`config.mk`:
```
export PLATFORM = ihp-sg13g2
export DESIGN_NAME = switch_pkt_arbiter
export DESIGN_NICKNAME = d
export VERILOG_FILES = /design/src/rtl/switch_pkg.sv /design/src/rtl/switch_out_sched.sv /design/src/rtl/switch_pkt_arbiter.sv
export SDC_FILE = /design/constraint.sdc
export NUM_CORES = 1
export LEC_CHECK = 0
export ABC_AREA = 1
export BUFFER_PORTS_ARGS = -buffer_cell sg13g2_buf_2
export CAP_MARGIN = 10
export CORE_MARGIN = 25
export CORE_UTILIZATION = 53
export CTS_BUF_LIST = sg13g2_buf_2
export CTS_CLUSTER_SIZE = 6
export DETAILED_ROUTE_END_ITERATION = 10
export PLACE_DENSITY = 0.84
export SKIP_CTS_REPAIR_TIMING = 1
export SLEW_MARGIN = 20
export SYNTH_ARGS = -nofsm -noshare
export SYNTH_HDL_FRONTEND = slang
export SYNTH_SLANG_ARGS = --single-unit
```
`constraint.sdc`:
```
create_clock -name clk -period 2.3 [get_ports clk]
set_input_delay 0.575 -clock clk [delete_from_list [all_inputs] [get_ports clk]]
set_output_delay 0.575 -clock clk [all_outputs]
set_load 0.005 [all_outputs]
```
`src/rtl/switch_pkg.sv`:
```
// Shared definitions for the 2x2 switch packet arbiter: word layout, default
// port addresses and the per-output arbitration state.
package switch_pkg;

    localparam int DATA_W_DEF = 32;

    // Flag positions counted upward from the top of the data field.
    localparam int SOP_BIT = 0;
    localparam int EOP_BIT = 1;

    localparam logic [DATA_W_DEF-1:0] PORTA_ADDR_DEF = 32'hABCD;
    localparam logic [DATA_W_DEF-1:0] PORTB_ADDR_DEF = 32'h1234;

    typedef struct packed {
        logic                  eop;
        logic                  sop;
        logic [DATA_W_DEF-1:0] data;
    } word_t;

    typedef enum logic {
        IDLE = 1'b0,
        BUSY = 1'b1
    } arb_state_t;

endpackage

```
`src/rtl/switch_out_sched.sv`:
```
// Per-output scheduler: round-robin grant between two inputs, packet lock from
// SOP to EOP, and a registered valid/ready output word.
module switch_out_sched
    import switch_pkg::*;
#(
    parameter int DATA_W = DATA_W_DEF
) (
    input  logic              clk,
    input  logic              rst,
    input  logic [1:0]        req,
    input  logic [1:0]        in_valid,
    input  logic [DATA_W+1:0] in_word0,
    input  logic [DATA_W+1:0] in_word1,
    output logic [1:0]        pop,
    output logic              out_valid,
    input  logic              out_ready,
    output logic [DATA_W+1:0] out_word,
    output logic              busy,
    output logic              owner
);

    arb_state_t        state_p0, state_nxt;
    logic              owner_p0, owner_nxt;
    logic              rr_p0, rr_nxt;
    logic              load;
    logic [DATA_W+1:0] head;
    logic              out_valid_p1;
    logic [DATA_W+1:0] out_word_p1;

    assign head = owner_p0 ? in_word1 : in_word0;

    always_comb begin
        state_nxt = state_p0;
        owner_nxt = owner_p0;
        rr_nxt    = rr_p0;
        pop       = '0;
        load      = 1'b0;
        case (state_p0)
            IDLE: begin
                if (req != 2'b00) begin
                    state_nxt = BUSY;
                    owner_nxt = (req == 2'b11) ? rr_p0 : req[1];
                end
            end
            BUSY: begin
                load          = in_valid[owner_p0] && (!out_valid_p1 || out_ready) && !rst;
                pop[owner_p0] = load;
                // The pointer only advances once a whole packet has left.
                if (load && head[DATA_W+EOP_BIT]) begin
                    state_nxt = IDLE;
                    rr_nxt    = !owner_p0;
                end
            end
            default: state_nxt = IDLE;
        endcase
    end

    // Stage p0: arbitration state
    always_ff @(posedge clk) begin
        if (rst) begin
            state_p0 <= IDLE;
            owner_p0 <= 1'b0;
            rr_p0    <= 1'b0;
        end else begin
            state_p0 <= state_nxt;
            owner_p0 <= owner_nxt;
            rr_p0    <= rr_nxt;
        end
    end

    // Stage p1: registered output word
    always_ff @(posedge clk) begin
        if (rst) begin
            out_valid_p1 <= 1'b0;
            out_word_p1  <= '0;
        end else if (load) begin
            out_valid_p1 <= 1'b1;
            out_word_p1  <= head;
        end else if (out_ready) begin
            out_valid_p1 <= 1'b0;
        end
    end

    assign out_valid = out_valid_p1;
    assign out_word  = out_word_p1;
    assign busy      = (state_p0 == BUSY);
    assign owner     = owner_p0;

endmodule

```
`src/rtl/switch_pkt_arbiter.sv`:
```
// 2x2 switch packet scheduler: destination decode, orphan-word discard and
// drop counting around two per-output schedulers.
module switch_pkt_arbiter
    import switch_pkg::*;
#(
    parameter int                DATA_W     = DATA_W_DEF,
    parameter logic [DATA_W-1:0] PORTA_ADDR = DATA_W'(PORTA_ADDR_DEF),
    parameter logic [DATA_W-1:0] PORTB_ADDR = DATA_W'(PORTB_ADDR_DEF),
    parameter int                CNT_W      = 16
) (
    input  logic              clk,
    input  logic              rst,
    input  logic [1:0]        in_valid,
    input  logic [DATA_W+1:0] in_word0,
    input  logic [DATA_W+1:0] in_word1,
    output logic [1:0]        in_pop,
    output logic [1:0]        out_valid,
    input  logic [1:0]        out_ready,
    output logic [DATA_W+1:0] out_word0,
    output logic [DATA_W+1:0] out_word1,
    output logic [1:0]        out_busy,
    output logic [1:0]        out_owner,
    output logic [CNT_W-1:0]  drop_cnt
);

    function automatic logic [CNT_W-1:0] sat_add(input logic [CNT_W-1:0] cnt,
                                                 input logic [1:0]       inc);
        logic [CNT_W:0] sum;
        sum = {1'b0, cnt} + {{(CNT_W-1){1'b0}}, inc};
        return sum[CNT_W] ? '1 : sum[CNT_W-1:0];
    endfunction

    logic [1:0]        sop, dest_b, owned, orphan;
    logic [1:0]        req0, req1, pop0, pop1;
    logic [DATA_W-1:0] addr [2];

    assign sop     = {in_word1[DATA_W+SOP_BIT], in_word0[DATA_W+SOP_BIT]};
    assign addr[0] = in_word0[DATA_W-1:0];
    assign addr[1] = in_word1[DATA_W-1:0];

    // An input already locked to an output neither requests nor drops words.
    always_comb begin
        for (int i = 0; i < 2; i++) begin
            dest_b[i] = (addr[i] != PORTA_ADDR) && (addr[i] == PORTB_ADDR);
            owned[i]  = (out_busy[0] && (out_owner[0] == 1'(i))) ||
                        (out_busy[1] && (out_owner[1] == 1'(i)));
            req0[i]   = in_valid[i] && sop[i] && !owned[i] && !dest_b[i];
            req1[i]   = in_valid[i] && sop[i] && !owned[i] &&  dest_b[i];
            orphan[i] = in_valid[i] && !sop[i] && !owned[i] && !rst;
        end
    end

    assign in_pop = pop0 | pop1 | orphan;

    always_ff @(posedge clk) begin
        if (rst) begin
            drop_cnt <= '0;
        end else if (orphan != 2'b00) begin
            drop_cnt <= sat_add(drop_cnt, {1'b0, orphan[0]} + {1'b0, orphan[1]});
        end
    end

    switch_out_sched #(.DATA_W(DATA_W)) u_sched0 (
        .clk       (clk),
        .rst       (rst),
        .req       (req0),
        .in_valid  (in_valid),
        .in_word0  (in_word0),
        .in_word1  (in_word1),
        .pop       (pop0),
        .out_valid (out_valid[0]),
        .out_ready (out_ready[0]),
        .out_word  (out_word0),
        .busy      (out_busy[0]),
        .owner     (out_owner[0])
    );

    switch_out_sched #(.DATA_W(DATA_W)) u_sched1 (
        .clk       (clk),
        .rst       (rst),
        .req       (req1),
        .in_valid  (in_valid),
        .in_word0  (in_word0),
        .in_word1  (in_word1),
        .pop       (pop1),
        .out_valid (out_valid[1]),
        .out_ready (out_ready[1]),
        .out_word  (out_word1),
        .busy      (out_busy[1]),
        .owner     (out_owner[1])
    );

endmodule
```
# Word-level counts from Yosys, hierarchy flattened

Cells that the tools add are included.

Register bits after elaboration: 92
Input bits: 74
Output and inout port bits: 92
Logic and storage cells: 110

Add/sub/neg operators: 2
Magnitude comparators: 4
Equality and inequality tests: 6
Mux-type cells: 27
Bitwise gates (word level): 8
Reduce and logical (&&, ||, !) cells: 52

Operators with widths:

| kind                 | number |
|---|---|
| $mux 34              | 2 |
| $eq 32x13->1 const B | 2 |
| $ne 32x16->1 const B | 2 |
| $logic_and 1x1->1    | 28 |
| $mux 1               | 18 |
| $add 16x2->17        | 1 |
| $mux 16              | 1 |
| $logic_not 1->1      | 11 |
| $reduce_bool 2->1    | 5 |
| $reduce_and 2->1     | 4 |
| $and 2x2->2          | 2 |
| $eq 2x2->1 const B   | 2 |
| $logic_or 1x1->1     | 4 |
| $lt 1x2->1 const B   | 2 |
| $mux 2               | 2 |
| $not 1->1            | 4 |
| $or 2x2->2           | 2 |
| $pmux 1 s2           | 2 |
| $add 1x1->2          | 1 |
| $demux 1 s1          | 2 |
| $ge 1x1->1 const B   | 2 |

# Depth between registers and ports, before layout

Gate-level depths: netlist (run 1).

Word-level depth: 9
Gate-level depth with buffers: 14

# Hierarchy

Synthesis (run 1) repeated with hierarchy kept, for this count alone.

Cell total of the unflattened synthesis: 658
Area, all modules: 9817.7 um^2

Modules (own cells, without submodules):

| module             | instances | cells each | area each (um^2) | seq. area each (um^2) |
|---|---|---|---|---|
| switch_out_sched   | 2         | 258        | 3933.6           | 1861.6 |
| switch_pkt_arbiter | 1         | 142        | 1950.5           | 783.8 |

# Worst setup path after synthesis (run 1)

No wires, ideal clock.

Path kind: input to output
Start point: in rst
End point: out in_pop[0]
Arrival: 1.455 ns
Setup slack: 0.270 ns
Stages on the path: 8
Path buffers: 4
Cells stage by stage: buf_1 > inv_1 > nand4_1 > buf_1 > nor2_1 > buf_1 > buf_1 > nand2b_1

Longest elaborated chain between the ends: 6
Elaborated cells between the ends (all ways): 10

RTL lines:

| item                  | RTL line                                         | text |
|---|---|---|
| start, declared       | switch_pkt_arbiter.sv:12                         | `input logic rst,` |
| $logic_not 1->1 (*)   | switch_out_sched.sv:46, switch_pkt_arbiter.sv:49 |  |
| $logic_and 1x1->1     | switch_out_sched.sv:46                           | `load = in_valid[owner_p0] && (!out_valid_p1 \|\| out_ready) && !rst;` |
| $and 2x2->2 (no line) | --                                               |  |
| $mux 2                | switch_out_sched.sv:38                           | `case (state_p0)` |
| $or 2x2->2            | switch_pkt_arbiter.sv:53                         | `assign in_pop = pop0 \| pop1 \| orphan;` |
| $or 2x2->2 (*)        | switch_pkt_arbiter.sv:53                         |  |
| end, declared         | switch_pkt_arbiter.sv:16                         | `output logic [1:0] in_pop,` |

Mark *: on every way between the ends. The rest lies on a longest branch, timed or not.

# Final worst setup path (run 1)

Start point: in rst
End point: out in_pop[1]

The elaborated chain is that of the path after synthesis.

==> summary.md, run 1 <==
| Metric | Value |
|---|---|
| Fin area | 0.0106 mm² |
| Die area | 0.0304 mm² |
| DRT iter0 DRCs | 405 |
| I/O Buffers | 165 |
| RSZ-0062 raised after global routing | false |
| Setup WS pre-CTS | 0.168 ns |
| CP startpoint kind | input port |
| DPL Wire Length | 18,600 µm |
| Routed WL | 22,100 µm |
| Core ar. | 0.0150 mm² |
| Slew HR | 87.6% |
| Clk sinks | 92 |
| Diode count | 0 |
| Post-synth top cells | 92 x a21oi_1, 92 x dfrbpq_1, 92 x nand2_1 |
| Peak VDD IR | 3090 µV |
| Flops & latches, synth | 92 |
| Max Freq | 499 MHz |
| Register Area | 0.00451 mm² |
| Static Leak | 320 nW |
| Hold depth | 2 |
| Via count | 4,697 |
| Yosys top cell by area | dfrbpq_1 |
| Fin. max-slew vios | 0 |
| Clock Tree Root | buf_2 |
| Hold Crit Class | reg -> reg |
| Failing checks | fanout limit |
| Syn-to-layout area delta | 28.8% |
| Num rows | 32 |
| CP endpoint kind | primary output |
| Multi-input logic area | 0.00317 mm² |
| Cell count after synthesis | 510 |
| Largest net degree at the start of global routing | 17 |
| Min cycle time layout | 2.00 ns |
| RR Startpoint | u_sched1.owner |
| Finished Layout Cells | 796 |
| Worst slew pin tran | 0.310 ns |
| Status | complete, but fails checks |
| Die Wd | 174 µm |
| Layout cell share with drive strength beyond 1 | 24.4% |
| Die Ht | 174 µm |
| Reg2Reg Depth | 13 |
| Tapcell Cnt | 0 |
| First-pass GRT wire length | 32,600 µm |
| PD cells | 270 mW/mm² |
| CTS Buf Count | 17 |
| Clk buf depth | 2 |
| IO Count | 166 |
| Max-fanout violation count | 1 |
| Final Setup Violations | 0 |
| 1st-pass router iterations | 5 |
| Max H-tree Level | 4 |
| Clock insertion delay at the later pin of the skew report | 0.34 ns |
| Nets | 868 |
| Final WS setup | 0.296 ns |
| Setup Crit Path Kind | in -> out |
| Sequential share of the synthesized area | 54.9% |
| Max FO, Critical Path | 8 |
| Fin Hold WS | 0.319 ns |
| Placer Congestion | 0.564 |
| DRC | 0 |
| Ranking of synthesized cells by area | dfrbpq_1 55%, a21oi_1 10%, a22oi_1 8.7%, nand2_1 8.1%, buf_1 3.5% |
| Vias/cell | 5.90 |
| R2R Setup Slk | 0.47 ns |
| Yosys Warn Count | 1 |
| Util after Layout | 70.6% |
| Hold_sp | u_sched0.out_word[33] |
| Filler Cell Count | 762 |
| Post-synth top area share | 54.9% |
| Placed Cells | 775 |
| ANT nets after route | 0 |
| GRT Total Usage | 9.51% |
| Fin crit share | 87.1% |
| Initial Util | 54.8% |
| Main flop type after synthesis | dfrbpq_1 |
| Worst-path clk slew | 0.07 ns |
| CTS tree | built |
| Setup TNS | 0 ns |
| Skew final | 0.0162 ns |
| Critical path data required time | 1.73 ns |
| Syn avg cell area | 16.1 µm² |
| Initial antenna violation count | 0 |
| Hold path endpoint | u_sched0.out_word[33] |
| Total grt overflow | 0 |
| Post-Syn Area | 0.00821 mm² |
| Max cap viols | 0 |
| Overall Power | 2.85 mW |
| Vias in the first global route | 4,581 |
| Distinct cell type count after synthesis | 28 |
| Hold Vio Cnt, Final | 0 |
| Critical Path AT | 1.43 ns |
| WL/cell | 27.8 µm |
| Worst R2R End | drop_cnt[13] |
| Cell Area, Placed | 0.0104 mm² |
==> logic make-up after synthesis <==
logic type / after synthesis / share of synthesized area [%]
xor gates and xnor gates: 10 / 1.77
and+or+nand+nor: 164 / 16.7
other: 1 / 0.0884
DFF: 92 / 54.9
buffers and inverters: 75 / 6.43
AOI/OAI and AO/OA: 168 / 20.1
==> per-layer routing <==
layer / track usage (%) / wire [µm]
Metal4: 0.203 / 1130
Metal2: 24.5 / 11400
Metal3: 14.5 / 9510
Metal5: 0 / 12
==> sequential cells by signal, indices dropped and copies added (netlist names) <==
name	count
u_sched0.owner	1
u_sched1.out_valid	1
u_sched1.out_word	34
drop_cnt	16
u_sched1.owner	1
u_sched0.rr_p0	1
u_sched0.out_valid	1
u_sched0.out_word	34
u_sched0.busy	1
u_sched1.rr_p0	1
u_sched1.busy	1
==> how the worst max path moves through the flow <==
| stage | slack, ns | end | cells after the start | start |
|---|---|---|---|---|
| 2_1_floorplan | 0.27 | in_pop[0] | 8 | rst |
| 3_3_place_gp | 0.29 | u_sched0.out_word[19] | 9 | rst |
| 3_5_place_dp | 0.17 | drop_cnt[13] | 12 | rst |
| 4_1_cts | 0.30 | in_pop[1] | 7 | rst |
| 5_1_grt | 0.14 | in_pop[1] | 7 | u_sched0.owner |
| 6_report | 0.30 | in_pop[1] | 7 | rst |
==> worst max-delay path: stages <==
cell and delay, ns:
buf_2 0.09, inv_1 0.11, nand4_1 0.23, nor2_1 0.19, inv_1 0.09, nand3_1 0.05
buf_2 0.09
==> power by group <==
group / total, mW / internal, mW / switching, mW
Sequential: 2.18 / 2.17 / 0.0115
Combinational: 0.185 / 0.0713 / 0.114
Clock: 0.485 / 0.150 / 0.335
Total: 2.85 / 2.39 / 0.461
==> cell type report <==
type | instances | share of cell area (%)
repair buffers | 217 | 17.8
tie cells | 92 | 6.31
clock inverters | 4 | 0.206
inverters | 32 | 1.66
multi-input cells | 342 | 29.9
flip-flops and latches | 92 | 42.6
clock buffers | 17 | 1.46
==> layout by cell type (no fill, tap or decap), drive strengths merged <==
cell    count
buf       234
nand2      95
a21oi      93
dfrbpq     92
tiehi      92
a22oi      66
inv        36
nor2       16
nor4       13
o21ai       9
nand3       9
xnor2       9
nor3        8
nand4       6
nand2b      6
nor2b       5
and3        2
or4         2
xor2        1
or2         1
and2        1
Note: power is estimated with default switching activity, not from simulation.
==> inputs of run 2 (changes only) <==
Settings changed: CORE_MARGIN 25 to unset, CORE_UTILIZATION 53 to 45, PLACE_DENSITY 0.84 to 0.73.
==> summary.md, run 2 (synthesis gave the netlist of run 1 again) <==
| Metric | Value |
|---|---|
| Fin crit share | 87.9% |
| Max FO, Critical Path | 6 |
| Nets | 867 |
| ANT nets after route | 0 |
| IO Count | 166 |
| Total grt overflow | 0 |
| Clock share of power | 17.0% |
| PD cells | 270 mW/mm² |
| Routed WL | 21,700 µm |
| Largest net degree at the start of global routing | 17 |
| RSZ-0062 raised after global routing | false |
| Routed wl Metal4 | 1040 µm |
| RR Startpoint | u_sched0.owner |
| Fin Hold WS | 0.317 ns |
| Psw | 0.461 mW |
| Comb pwr share | 6.5% |
| Syn-to-layout area delta | 28.7% |
| Num rows | 35 |
| Critical path data required time | 1.73 ns |
| Max cap viols | 0 |
| Hold Vio Cnt, Final | 0 |
| Worst R2R End | drop_cnt[13] |
| Status | complete, but fails checks |
| Critical Path AT | 1.45 ns |
| Slew HR | 87.6% |
| Max-fanout violation count | 1 |
| DPL Wire Length | 18,000 µm |
| CTS tree | built |
| Core ar. | 0.0178 mm² |
| Internal | 2.39 mW |
| Hold Crit Class | reg -> reg |
| 1st-pass router iterations | 4 |
| Tapcell Cnt | 0 |
| DRC | 0 |
| DRT iter0 DRCs | 377 |
| Metal3 wire len | 9530 µm |
| Cell Area, Placed | 0.0104 mm² |
| Peak VDD IR | 11,300 µV |
| Fin area | 0.0106 mm² |
| Die Ht | 170 µm |
| I/O Buffers | 165 |
| Max H-tree Level | 4 |
| Switching share of total power | 16.2% |
| CP startpoint kind | flip-flop |
| Initial antenna violation count | 0 |
| Hold path endpoint | u_sched1.rr_p0 |
| Layout cell share with drive strength beyond 1 | 24.5% |
| First-pass GRT wire length | 32,800 µm |
| Placer Congestion | 0.572 |
| Share of power burned in registers | 76.5% |
| Via count | 4,661 |
| Fin. max-slew vios | 0 |
| Final Setup Violations | 0 |
| Finished Layout Cells | 795 |
| Die Wd | 170 µm |
| Die area | 0.0289 mm² |
| Hold depth | 2 |
| GRT Total Usage | 10.1% |
| Diode count | 0 |
| Min cycle time layout | 2.02 ns |
| Placed Cells | 774 |
| Clk sinks | 92 |
| CP endpoint kind | primary output |
| Hold_sp | u_sched1.rr_p0 |
| Setup Crit Path Kind | reg -> out |
| Vias in the first global route | 4,734 |
| Commonest non-fill, non-tap cell in the layout | buf_2 |
| Most frequent cells in the layout | 185 x buf_2, 92 x nand2_1, 92 x a21oi_1, 92 x dfrbpq_1, 92 x tiehi |
| Static Leak | 486 nW |
| R2R Setup Slk | 0.51 ns |
| Skew final | 0.0126 ns |
| Max Freq | 495 MHz |
| Worst slew pin tran | 0.310 ns |
| Failing checks | fanout limit |
| Final WS setup | 0.279 ns |
| Reg2Reg Depth | 11 |
| Clock Tree Root | buf_2 |
| Vias/cell | 5.86 |
| WL/cell | 27.3 µm |
| Initial Util | 46.2% |
| Worst-path clk slew | 0.08 ns |
| Setup WS pre-CTS | 0.137 ns |
| Clk buf depth | 2 |
| Setup TNS | 0 ns |
| Wl on Metal2 | 11,100 µm |
| CTS Buf Count | 17 |
| Clock insertion delay at the later pin of the skew report | 0.33 ns |
==> run 2: cell types whose count changed in the layout (fill, tap and decap cells not counted) <==
cell   change
buf_2      +2
buf_1      -2
buf_4      -1
==> run 2: worst max path at each step <==
| stage | startpoint | to | cells after the start |
|---|---|---|---|
| after global routing | u_sched1.owner | in_pop[0] | 8 |
| after floorplan | rst | in_pop[0] | 8 |
| after global placement | rst | drop_cnt[13] | 11 |
| final | u_sched1.owner | in_pop[0] | 8 |
| after detailed placement | rst | drop_cnt[13] | 11 |
| after CTS | u_sched1.owner | in_pop[0] | 8 |
==> run 2: metrics by stage <==
step,util (%),power (mW)
floorplan,-,2.30
global placement,58.4,2.41
detailed placement,58.4,2.41
CTS,59.4,2.86
global route,59.4,2.93
finish,59.4,2.85
==> run 2: routing by layer <==
metal | GRT usage, % | vias to the layer above | part of all wire (%)
Metal5 | 0 | - | 0.014
Metal4 | 0.284 | 2 | 4.8
Metal3 | 15.6 | 154 | 44
Metal2 | 25.7 | 2180 | 51
Metal1 | - | 2325 | -
==> run 2: worst max-delay path: stages (launching register included) <==
cell,delay [ns]
dfrbpq_1,0.26
buf_1,0.16
nand2_1,0.07
o21ai_1,0.05
nand2_1,0.17
nor2_1,0.19
nor2b_1,0.07
nand2b_1,0.07
buf_2,0.09
==> run 2: final cells by class <==
| type | count | area [µm²] |
|---|---|---|
| Fill cell | 1015 | 7210 |
| Sequential cell | 92 | 4510 |
| Multi-Input combinational cell | 342 | 3170 |
| Timing Repair Buffer | 216 | 1870 |
| Tie cell | 92 | 668 |
| Inverter | 32 | 176 |
| Clock buffer | 17 | 154 |
| Clock inverter | 4 | 21.8 |
==> run 2: power by group through the flow <==
stage | clock [mW] | combinational [mW] | sequential (mW)
after detailed placement | 0 | 0.179 | 2.23
after floorplan | 0 | 0.0754 | 2.23
final | 0.485 | 0.185 | 2.18
after global routing | 0.551 | 0.205 | 2.18
after CTS | 0.498 | 0.180 | 2.18
after global placement | 0 | 0.176 | 2.23
